[src/rtl/rotate_commit.sv]
// Rotation initiator: drives the combinational Rotate block, checks the candidate
// against board rows and walls, then commits or rejects. Optional wall kick: ROTATE_WALL_KICK_EN.
module rotate_commit #(
  parameter int BOARD_W = 10,
  parameter int BOARD_H = 20,
  parameter int X_W     = 5,
  parameter int Y_W     = 6,
  parameter int ADDR_W  = 5
) (
  input  logic               clk,
  input  logic               rst,
  input  logic               req_valid,
  output logic               req_ready,
  input  logic [0:15]        req_float,
  input  logic               req_dir,
  input  logic [X_W-1:0]     req_x,
  input  logic [Y_W-1:0]     req_y,
  output logic [0:15]        rot_float,
  output logic               rot_dir,
  input  logic [0:15]        rot_new_float,
  output logic [ADDR_W-1:0]  row_addr,
  input  logic [BOARD_W-1:0] row_data,
  output logic               result_valid,
  output logic               result_ok,
  output logic [0:15]        result_float,
  output logic [1:0]         result_dx,
  output logic               busy
);

  localparam int CW = $clog2(BOARD_W);
  localparam logic signed [X_W:0] COL_LIM = (X_W+1)'(BOARD_W);
  localparam logic signed [Y_W:0] ROW_LIM = (Y_W+1)'(BOARD_H);

  typedef enum logic [2:0] {
    S_IDLE, S_ROT, S_READ0, S_READ1, S_READ2, S_READ3, S_WAIT, S_DONE
  } state_t;

  state_t              r_state, w_next;
  logic [0:15]         r_rotFloat, r_cand, r_resFloat;
  logic                r_rotDir, r_coll, r_resValid, r_resOk;
  logic [X_W-1:0]      r_x;
  logic [Y_W-1:0]      r_y;
  logic [ADDR_W-1:0]   r_rowAddr;

  logic                w_accept, w_addrLoad, w_kick, w_chkEn, w_rowColl, w_passColl, w_cell;
  logic [1:0]          w_addrIdx, w_chkIdx, w_dx;
  logic signed [X_W:0] w_colBase, w_col;
  logic signed [Y_W:0] w_chkRow;

  function automatic logic signed [Y_W:0] rowOf(input logic [Y_W-1:0] y, input logic [1:0] k);
    return $signed({y[Y_W-1], y}) + $signed({{(Y_W-1){1'b0}}, k});
  endfunction

  // Rows above the top or below the bottom are never read meaningfully, so park the address at 0.
  function automatic logic [ADDR_W-1:0] clampAddr(input logic signed [Y_W:0] row);
    if (row[Y_W] || row >= ROW_LIM) return '0;
    return row[ADDR_W-1:0];
  endfunction

`ifdef ROTATE_WALL_KICK_EN
  logic [1:0] r_dx, r_pass, r_resDx;
  assign w_dx      = r_dx;
  assign result_dx = r_resDx;
`else
  assign w_dx      = 2'b00;
  assign result_dx = 2'b00;
`endif

  assign req_ready    = (r_state == S_IDLE);
  assign busy         = (r_state != S_IDLE);
  assign rot_float    = r_rotFloat;
  assign rot_dir      = r_rotDir;
  assign row_addr     = r_rowAddr;
  assign result_valid = r_resValid;
  assign result_ok    = r_resOk;
  assign result_float = r_resFloat;
  assign w_colBase    = $signed({r_x[X_W-1], r_x}) + $signed({{(X_W-1){w_dx[1]}}, w_dx});
  assign w_passColl   = r_coll | w_rowColl;

  always_ff @(posedge clk) begin
    if (rst) r_state <= S_IDLE;
    else     r_state <= w_next;
  end

  always_comb begin
    w_next     = r_state;
    w_accept   = 1'b0;
    w_addrLoad = 1'b0;
    w_addrIdx  = 2'd0;
    w_kick     = 1'b0;
    case (r_state)
      S_IDLE:  if (req_valid) begin w_accept = 1'b1; w_next = S_ROT; end
      S_ROT:   begin w_next = S_READ0; w_addrLoad = 1'b1; w_addrIdx = 2'd0; end
      S_READ0: begin w_next = S_READ1; w_addrLoad = 1'b1; w_addrIdx = 2'd1; end
      S_READ1: begin w_next = S_READ2; w_addrLoad = 1'b1; w_addrIdx = 2'd2; end
      S_READ2: begin w_next = S_READ3; w_addrLoad = 1'b1; w_addrIdx = 2'd3; end
      S_READ3: w_next = S_WAIT;
      S_WAIT: begin
        w_next = S_DONE;
`ifdef ROTATE_WALL_KICK_EN
        if (w_passColl && r_pass != 2'd2) begin
          w_next     = S_READ0;
          w_kick     = 1'b1;
          w_addrLoad = 1'b1;
        end
`endif
      end
      S_DONE:  w_next = S_IDLE;
      default: w_next = S_IDLE;
    endcase
  end

  // Row data lags its address by one cycle, so each state checks the previous row.
  always_comb begin
    w_chkEn  = 1'b1;
    w_chkIdx = 2'd0;
    case (r_state)
      S_READ1: w_chkIdx = 2'd0;
      S_READ2: w_chkIdx = 2'd1;
      S_READ3: w_chkIdx = 2'd2;
      S_WAIT:  w_chkIdx = 2'd3;
      default: w_chkEn  = 1'b0;
    endcase
    w_chkRow  = rowOf(r_y, w_chkIdx);
    w_rowColl = 1'b0;
    w_col     = '0;
    w_cell    = 1'b0;
    for (int c = 0; c < 4; c++) begin
      w_col  = w_colBase + (X_W+1)'(c);
      w_cell = r_cand[{w_chkIdx, 2'(c)}];
      if (w_cell) begin
        if (w_col[X_W] || w_col >= COL_LIM)                   w_rowColl = 1'b1;
        else if (w_chkRow >= ROW_LIM)                          w_rowColl = 1'b1;
        else if (!w_chkRow[Y_W] && row_data[w_col[CW-1:0]])   w_rowColl = 1'b1;
      end
    end
    if (!w_chkEn) w_rowColl = 1'b0;
  end

  always_ff @(posedge clk) begin
    if (rst) begin
      r_rotFloat <= '0;
      r_rotDir   <= 1'b0;
      r_x        <= '0;
      r_y        <= '0;
      r_cand     <= '0;
      r_coll     <= 1'b0;
      r_rowAddr  <= '0;
      r_resValid <= 1'b0;
      r_resOk    <= 1'b0;
      r_resFloat <= '0;
    end else begin
      r_resValid <= 1'b0;
      if (w_accept) begin
        r_rotFloat <= req_float;
        r_rotDir   <= req_dir;
        r_x        <= req_x;
        r_y        <= req_y;
        r_coll     <= 1'b0;
      end
      if (r_state == S_ROT) r_cand <= rot_new_float;
      if (w_addrLoad) r_rowAddr <= clampAddr(rowOf(r_y, w_addrIdx));
      if (w_kick)       r_coll <= 1'b0;
      else if (w_chkEn) r_coll <= r_coll | w_rowColl;
      if (w_next == S_DONE) begin
        r_resValid <= 1'b1;
        r_resOk    <= !w_passColl;
        r_resFloat <= w_passColl ? r_rotFloat : r_cand;
      end
    end
  end

`ifdef ROTATE_WALL_KICK_EN
  // Kick order after a colliding pass: shift left first, then right.
  always_ff @(posedge clk) begin
    if (rst) begin
      r_dx    <= 2'b00;
      r_pass  <= 2'd0;
      r_resDx <= 2'b00;
    end else begin
      if (w_accept) begin
        r_dx   <= 2'b00;
        r_pass <= 2'd0;
      end else if (w_kick) begin
        r_pass <= r_pass + 2'd1;
        r_dx   <= (r_pass == 2'd0) ? 2'b11 : 2'b01;
      end
      if (w_next == S_DONE) r_resDx <= w_passColl ? 2'b00 : r_dx;
    end
  end
`endif

endmodule

[config.mk]
export PLATFORM = asap7
export DESIGN_NAME = rotate_commit
export DESIGN_NICKNAME = d
export VERILOG_FILES = /design/src/rtl/rotate_commit.sv
export SDC_FILE = /design/constraint.sdc
export NUM_CORES = 1
export LEC_CHECK = 0
export ABC_AREA = 0
export BUFFER_PORTS_ARGS = -buffer_cell BUFx2_ASAP7_75t_R
export CORE_ASPECT_RATIO = 1.2
export CORE_UTILIZATION = 55
export CORNER = BC
export CTS_BUF_LIST = BUFx4_ASAP7_75t_R
export DETAILED_ROUTE_END_ITERATION = 12
export MAX_ROUTING_LAYER = M5
export PLACE_DENSITY = 0.93
export SYNTH_ARGS = -nofsm -noshare
export SYNTH_HDL_FRONTEND = slang
export SYNTH_SLANG_ARGS = --single-unit
[constraint.sdc]
# times in ps, capacitances in fF
create_clock -name clk -period 841 [get_ports clk]
set_input_delay 210.25 -clock clk [delete_from_list [all_inputs] [get_ports clk]]
set_output_delay 210.25 -clock clk [all_outputs]
set_load 10 [all_outputs]
==> results of run 1 <==
-- per-stage QoR --
stage               worst slack, ps  power [µW]  util [%]  area [µm²]  std cells
finish                          372         367      63.3        65.0        618
CTS                             376         366      63.3        65.0        618
detailed placement              381         295      62.0        63.7        604
global route                    363         376      63.3        65.0        618
global placement                382         293      62.0        63.7        604
floorplan                       430         280         -        57.6        460
-- worst max-delay path: cells and delay by family (launching register included) --
| family | cells | cell delay (ps) |
|---|---|---|
| flip-flops | 1 | 75 |
| AND/OR/NAND/NOR | 1 | 87 |
| buffers and inverters | 1 | 44 |
-- synth_stat cells (all sizes together) --
cell type  instances
OAI21              4
AO32              17
AO221              3
OR3               15
NOR3               1
NOR2               9
OAI22              2
OR2                5
TIELO              1
AO31               1
AND4               7
FA                 1
XOR2               2
OA211             51
AOI211             8
DFFHQN            71
OR4                4
OA21               9
AO21              44
BUF               36
NAND2             60
AOI22              2
INV               57
AO211              1
XNOR2              6
AND3              13
AOI221             1
AND2              22
AOI21              6
-- power by group through the flow --
stage | registers (µW) | clock network, µW | logic [µW]
2_1_floorplan | 159 | 0 | 120
3_3_place_gp | 165 | 0 | 127
3_5_place_dp | 166 | 0 | 129
4_1_cts | 161 | 75.1 | 130
5_1_grt | 162 | 79.0 | 135
6_report | 161 | 74.8 | 131
-- state kept, by name (all words and copies together), names as in the netlist --
| register | cells |
|---|---|
| r_cand | 16 |
| r_coll | 1 |
| r_state | 3 |
| r_x | 5 |
| r_y | 6 |
| result_float | 16 |
| result_ok | 1 |
| result_valid | 1 |
| rot_dir | 1 |
| rot_float | 16 |
| row_addr | 5 |
-- cells by family (layout without fill, tap and decap cells) --
group	Yosys count	count (layout)	share of synthesized area, %
compound gates	149	149	29.7
other cells	1	2	0.0760
buf+inv	93	169	10.3
flops	71	71	36.0
xor+xnor	8	8	2.26
fa+ha+maj	1	1	0.355
simple gates	136	136	21.2
-- per-layer routing --
| layer | share of wire (%) | vias up | wire, µm | GRT usage [%] |
|---|---|---|---|---|
| M6 | 0 | 0 | 0 | - |
| M5 | 3.9 | 0 | 47 | 3.19 |
| M3 | 52 | 285 | 620 | 21.1 |
| M2 | 34 | 2339 | 408 | 19.9 |
| M1 | - | 1734 | - | - |
| M4 | 9.9 | 66 | 118 | 4.28 |
| M7 | 0 | - | 0 | - |
-- worst min path at each step --
| stage | from | to | slack [ps] | depth (start not counted) |
|---|---|---|---|---|
| floorplan | row_addr[2]$_SDFFE_PP0P_ | row_addr[2]$_SDFFE_PP0P_ | 47 | 2 |
| global placement | result_float[10]$_SDFFE_PP0P_ | result_float[10]$_SDFFE_PP0P_ | 43 | 2 |
| detailed placement | result_float[10]$_SDFFE_PP0P_ | result_float[10]$_SDFFE_PP0P_ | 44 | 2 |
| CTS | result_float[10]$_SDFFE_PP0P_ | result_float[10]$_SDFFE_PP0P_ | 44 | 2 |
| global route | result_float[10]$_SDFFE_PP0P_ | result_float[10]$_SDFFE_PP0P_ | 45 | 2 |
| finish | result_float[10]$_SDFFE_PP0P_ | result_float[10]$_SDFFE_PP0P_ | 44 | 2 |
-- cell type report --
class,instances,area [µm²]
clock inverter,3,0.175
tie,2,0.0875
multi-input combinational,294,30.8
clock buffer,11,1.12
tap,82,2.39
sequential,71,20.7
timing repair buffer,98,7.14
fill,494,37.8
inverter,57,2.60
==> results.toml, run 1 <==
[run_status]
status = "completed"

[worst_setup_path]
critPathLaunch = "r_state[2]$_SDFF_PP0_"
cp.required_ps = 631
regToRegEndpoint = "result_float[1]$_SDFFE_PP0P_"
crit_path_top_delay_cell = "AND3x1"
rrSetupSlack_ps = 484
cpPeakStageDelay_ps = 87
cp_data_arrival_time_ps = 259
reg2reg_from = "r_state[0]$_SDFF_PP0_"
critical_path.cell_chain = "AND3x1 > BUFx2"
cp-end-kind = "output port"
start_kind = "register"
path_class = "reg -> out"
reg2reg_depth = 9
crit_end = "req_ready"
cp_max_fo = 28

[timing]
drv_slew = 0
rsz0062_at_grt = "no"
period_minus_slack_ps = 469
slew_headroom_pct = 33.3
setup_tns_ps = 0
whs_ps = 44.4
setup_viol = 0
fmax_mhz = 2130
fin_crit_sh_pct = 55.8
clock_skew_ps = 2.62
hold_viol_final = 0
worst_pin_slew_ps = 213

[route]
initialDrtViolationCount = 168
drtAntennaViolNets = 0
avgRoutedWirePerCell_um = 1.93
first_pass_iters = 4
viasPerCell = 7.16
drc = 0
wirelength_um = 1190
routed-via-count = 4424

[power_and_ir_drop]
power.share.combinational_pct = 35.6
pwr-share-clk_pct = 20.4
p_int_uw = 236
max-vdd-ir-drop_mv = 1.91
power_density_mw_per_mm2 = 5640
swShare_pct = 35.6
p_leak_uw = 0.0398
p_seq_share_pct = 44.0
p_switching_uw = 130

[global_route]
grtUsageTotal_pct = 13.0
grt_pass1_wl_um = 1920
grt.overflow.total = 0
grt_max_degree = 51
grt_pass1_vias = 4289

[cts]
clock_sinks = 71
cts_resized = 0
numCtsBuffers = 9
clock_latency_ps = 46
cts_setup_buffers = 0
path_clk_slew_ps = 16
clock_path_buffers = 2
ctsHoldBuffers = 0
cts-root-buf = "BUFx4"
tritoncts = "done"
htreeDepth = 3

[floorplanning]
ioPinCount = 101
die-width_um = 11.3
initial_core_util_pct = 55.9
fp.dieH_um = 13.2
die-area_um2 = 150
rows = 41
core-area_um2 = 103

[synthesis]
synthDominantCellAreaShare_pct = 36.0
synth-seq-area-share_pct = 36.0
syn_inst = 459
synthesis.area_um2 = 57.5
yosysWarnings = 1
ys_top_cells_by_area = "DFFHQNx1 36%, OA211x2 10%, NAND2x1 9.0%"
ys_ff_latch = 71
yosysTopAreaCell = "DFFHQNx1"
yosys.cell_types.count = 39
synth_area_per_cell_um2 = 0.125

[layout]
nets = 591
drive_gt1_share_pct = 41.4
syn2layout_area_growth_pct = 13.1
final_common_cell = "BUFx2"
diodes = 0
final_cell_mix = "98 x BUFx2, 71 x DFFHQNx1, 59 x NAND2x1"

[placement]
place.gp.congestion = 0.630
dp_hpwl_um = 889
portBuffers = 98

[run]
maxCapViolations = 0

[worst_hold_path]
hold_path.class = "reg -> reg"
Note: power is estimated with default switching activity, not from simulation.
==> inputs of run 2 (changes only) <==
clock period = 465 ps   (was 841 ps; I/O delays follow)
==> run 2 against run 1 <==
- clock power increased by 89%
- power increased by 83%
- register-to-register slack got worse by 370 ps
- combinational power increased by 81%
- wire length increased by 3.4%
- global-route usage increased by 0.18 points
- sequential power increased by 81%
- cell count increased by 0.65%
- clock skew increased by 0.41 ps
- utilization increased by 0.30 points
- cell area increased by 0.47%
==> results.toml, run 2 (synthesis gave the netlist of run 1 again) <==
[power_and_ir_drop]
power_density_mw_per_mm2 = 10300
p_switching_uw = 241
p_total_uw = 670
p_int_uw = 429
power.share.combinational_pct = 35.3
p_leak_uw = 0.0400
pwr-share-clk_pct = 21.0
max-vdd-ir-drop_mv = 3.60
swShare_pct = 36.0
p_seq_share_pct = 43.7

[worst_setup_path]
cpPeakStageDelay_ps = 70
cp_max_fo = 17
start_kind = "register"
cp.required_ps = 503
crit_path_top_delay_cell = "DFFHQNx1"
cp-end-kind = "register"
cp_data_arrival_time_ps = 394
critical_path.cell_chain = "XOR2x1 > AO32x1 > AO31x2 > OA211x2 > OAI22x1 > OA211x2 > AO21x1 > NAND2x1 > AO32x1"
cp.buffers_inverters = 0
path_class = "reg -> reg"
crit_family = "compound AO/OA/AOI/OAI gates"

[layout]
drive_gt1_share_pct = 41.9
nFillCells = 501
syn2layout_area_growth_pct = 13.6
diodes = 0
final_cell_mix = "98 x BUFx2, 71 x DFFHQNx1, 59 x NAND2x1"
final_cell_count_no_fill = 622
nets = 593
final_common_cell = "BUFx2"
fin_util_pct = 63.6

[route]
avgRoutedWirePerCell_um = 1.98
drc = 0
viasPerCell = 7.15
wirelength_um = 1230
routed-via-count = 4445
initialDrtViolationCount = 155
first_pass_iters = 4
drtAntennaViolNets = 0

[cts]
cts_setup_buffers = 0
cts-root-buf = "BUFx4"
path_clk_slew_ps = 17
clock_path_buffers = 2
tritoncts = "done"
clock_latency_ps = 47
clock_sinks = 71
cts_resized = 0
numCtsBuffers = 9
htreeDepth = 3
ctsHoldBuffers = 0

[global_route]
grt.overflow.total = 0
grt_pass1_wl_um = 1960
grt_pass1_vias = 4334
grt_use_m4_pct = 4.08
gr-usage-m3_pct = 21.7
grt_max_degree = 35
use_m2_pct = 19.8
grt_most_used_layer = "M3"
grtUsageTotal_pct = 13.2

[placement]
dp_cells = 606
pre_cts_ws_ps = 99.4
portBuffers = 98
dp_hpwl_um = 914
place.gp.congestion = 0.628

[timing]
slew_headroom_pct = 47.3
postLayoutSetupSlackWorst_ps = 110
clock_skew_ps = 3.03
drv_slew = 0
rsz0062_at_grt = "no"
worst_pin_slew_ps = 169
period_minus_slack_ps = 355
fin_crit_sh_pct = 76.4
hold_viol_final = 0
setup_tns_ps = 0
setup_viol = 0
fmax_mhz = 2820

[run]
maxCapViolations = 0

[run_status]
status = "completed"

[floorplanning]
initial_core_util_pct = 55.9
die-area_um2 = 150
ioPinCount = 101
core-area_um2 = 103
fp.dieH_um = 13.2
rows = 41
die-width_um = 11.3

[worst_hold_path]
hold_path.class = "reg -> reg"
## run 2: per-layer routing
metal | wire (µm) | share of wire, %
M5 | 52 | 4.2
M3 | 653 | 53
M7 | 0 | 0
M4 | 125 | 10
M6 | 0 | 0
M2 | 402 | 33
## run 2: final timing paths
kind | startpoint | endpoint | slack (ps) | cells past startpoint
worst min register to register | result_float[15]$_SDFFE_PP0P_ | result_float[15]$_SDFFE_PP0P_ | 45 | 2
worst max-delay path | r_state[0]$_SDFF_PP0_ | result_float[12]$_SDFFE_PP0P_ | 110 | 9
worst max register to register | r_state[0]$_SDFF_PP0_ | result_float[12]$_SDFFE_PP0P_ | 110 | 9
worst min-delay path | result_float[15]$_SDFFE_PP0P_ | result_float[15]$_SDFFE_PP0P_ | 45 | 2
## run 2: power by group through the flow
stage                     registers (µW)  clock network, µW  logic, µW
after global placement               299                  0        231
after floorplan                      288                  0        217
after detailed placement             300                  0        234
after CTS                            292                141        236
final                                292                141        237
after global routing                 294                147        244
## run 2: area by class of cell
type / instances / area (µm²) / area share (%)
multi-input combinational: 294 / 30.8 / 47.2
sequential: 71 / 20.7 / 31.7
timing repair buffer: 100 / 7.32 / 11.2
inverter: 57 / 2.60 / 3.97
tap: 82 / 2.39 / 3.66
clock buffer: 11 / 1.12 / 1.72
clock inverter: 5 / 0.306 / 0.469
tie: 2 / 0.0875 / 0.134
## run 2: stage by stage
| step | hold slack, ps | cell area [µm²] |
|---|---|---|
| 3_3_place_gp | 43.2 | 63.9 |
| 3_5_place_dp | 44.0 | 63.9 |
| 2_1_floorplan | 47.1 | 57.6 |
| 5_1_grt | 45.4 | 65.3 |
| 6_report | 44.6 | 65.3 |
| 4_1_cts | 44.6 | 65.3 |
## run 2: worst register-to-register path, stage by stage (launching register included)
cell and delay [ps]:
DFFHQNx1 70, XOR2x1 47, AO32x1 36, AO31x2 23, OA211x2 23, OAI22x1 8, OA211x2 31, AO21x1 59
NAND2x1 29, AO32x1 21
==> inputs of run 3 (changes only) <==
CORE_UTILIZATION = 51   (was 55)
PLACE_DENSITY = 0.91   (was 0.93)
clock period = 294 ps   (was 465 ps; I/O delays follow)
==> run 3 against run 2 <==
- non-clock buffer count increased by 13
- worst setup slack got worse by 99 ps
- global-route usage down 0.99 points
- register-to-register slack lost 99 ps
- combinational power increased by 66%
- worst hold slack lost 1.8 ps
- utilization is 2.6 points lower
- die area increased by 6.5%
- critical path depth is 1 higher
- via count up 1.4%
- first-iteration DRC count is 30% lower
- highest routed layer unchanged
==> results.toml, run 3 (synthesis gave the netlist of run 1 again) <==
[floorplanning]
ioPinCount = 101
initial_core_util_pct = 52.5
die-area_um2 = 159
core-area_um2 = 110
fp.dieH_um = 13.6
rows = 42
die-width_um = 11.7

[layout]
diodes = 0
nFillCells = 538
nets = 606
syn2layout_area_growth_pct = 16.2
final_cell_mix = "98 x BUFx2, 71 x DFFHQNx1, 59 x NAND2x1"
stdcell_area_um2 = 66.8
final_common_cell = "BUFx2"
drive_gt1_share_pct = 43.2

[worst_setup_path]
cp_data_arrival_time_ps = 323
path_class = "reg -> reg"
critical_path.cell_chain = "INVx8 > NAND2x2 > AOI211x1 > OR4x1 > OR3x1 > AOI221x1 > AOI21x1 > BUFx6f > NAND2x1 > AO32x2"
cp.required_ps = 334
cp_max_fo = 17
crit_path_top_delay_cell = "DFFHQNx1"
cpPeakStageDelay_ps = 66
reg2reg_depth = 10
start_kind = "register"
cp-end-kind = "register"

[cts]
path_clk_slew_ps = 19
cts_setup_buffers = 0
numCtsBuffers = 9
cts-root-buf = "BUFx4"
clock_path_buffers = 2
tritoncts = "done"
clock_latency_ps = 47
htreeDepth = 3
ctsHoldBuffers = 0
cts_resized = 0
clock_sinks = 71

[timing]
fin_crit_sh_pct = 96.4
clock_skew_ps = 2.86
drv_slew = 0
period_minus_slack_ps = 284
slew_headroom_pct = 67.4
hold_viol_final = 0
setup_tns_ps = 0
worst_pin_slew_ps = 104
setup_viol = 0
fmax_mhz = 3530
rsz0062_at_grt = "no"
postLayoutSetupSlackWorst_ps = 10.5

[global_route]
grtUsageTotal_pct = 12.2
grt_pass1_wl_um = 1940
grt_pass1_vias = 4344
grt_max_degree = 50
grt.overflow.total = 0

[power_and_ir_drop]
pwr-share-clk_pct = 22.6
p_seq_share_pct = 41.2
p_int_uw = 681
power.share.combinational_pct = 36.2
p_total_uw = 1090
max-vdd-ir-drop_mv = 6.05
swShare_pct = 37.4
p_leak_uw = 0.0419
p_switching_uw = 407
power_density_mw_per_mm2 = 16300

[worst_hold_path]
whs_path_depth = 2
hold_path.class = "in -> reg"

[route]
initialDrtViolationCount = 109
routed-via-count = 4507
viasPerCell = 7.08
avgRoutedWirePerCell_um = 1.90
wirelength_um = 1210
first_pass_iters = 3
drtAntennaViolNets = 0
drc = 0

[run_status]
status = "completed"

[placement]
portBuffers = 98
place.gp.congestion = 0.578
placed_cell_area_um2 = 65.2
dp_hpwl_um = 944
pre_cts_ws_ps = 7.63

[run]
maxCapViolations = 0
[run 3: cell types whose count changed in the layout (fill, tap and decap cells not counted), sizes merged]
cell,change
BUF,+11
INV,+2
[run 3: layout make-up]
class	instances	area [µm²]	area share (%)
multi-input cells	294	30.8	46.1
flip-flops and latches	71	20.7	31.0
repair buffers	113	8.57	12.8
inverters	57	2.60	3.88
well taps	84	2.45	3.66
clock buffers	9	0.919	1.37
clock inverters	7	0.700	1.05
tie cells	2	0.0875	0.131
[run 3: critical path: cells and delay by family (launching register included)]
| family | cells | cell delay (ps) |
|---|---|---|
| flops | 1 | 66 |
| compound gates | 4 | 76 |
| simple gates | 4 | 87 |
| buf+inv | 2 | 35 |
[run 3: power groups by stage]
stage | clock network (µW) | logic [µW] | registers, µW
6_report | 246 | 394 | 449
5_1_grt | 258 | 408 | 450
4_1_cts | 246 | 393 | 449
3_5_place_dp | 0 | 391 | 462
3_3_place_gp | 0 | 386 | 462
2_1_floorplan | 0 | 344 | 456
[run 3: path summary, 6_finish.rpt]
path | start | endpoint | slack [ps]
worst max-delay path | r_state[2]$_SDFF_PP0_ | result_float[7]$_SDFFE_PP0P_ | 10
worst min-delay path | rst | row_addr[2]$_SDFFE_PP0P_ | 43
worst max register to register | r_state[2]$_SDFF_PP0_ | result_float[7]$_SDFFE_PP0P_ | 10
worst min register to register | result_float[15]$_SDFFE_PP0P_ | result_float[15]$_SDFFE_PP0P_ | 44
[run 3: per-layer routing]
layer  share of wire, %  global-route usage [%]  wire length [µm]  vias to the layer above
M7                    0                       -                 0                        -
M6                    0                       -                 0                        0
M5                  2.7                    2.47                33                        0
M4                   12                    4.16               149                       39
M3                   48                    19.0               586                      304
M2                   36                    19.9               441                     2398
M1                    -                       -                 -                     1766
[run 3: per-stage QoR]
step	std cells	hold slack (ps)	util, %
CTS	637	42.2	61.0
finish	637	42.8	61.0
detailed placement	621	43.6	59.5
global placement	621	43.3	59.5
floorplan	460	47.1	-
global route	637	41.0	61.0
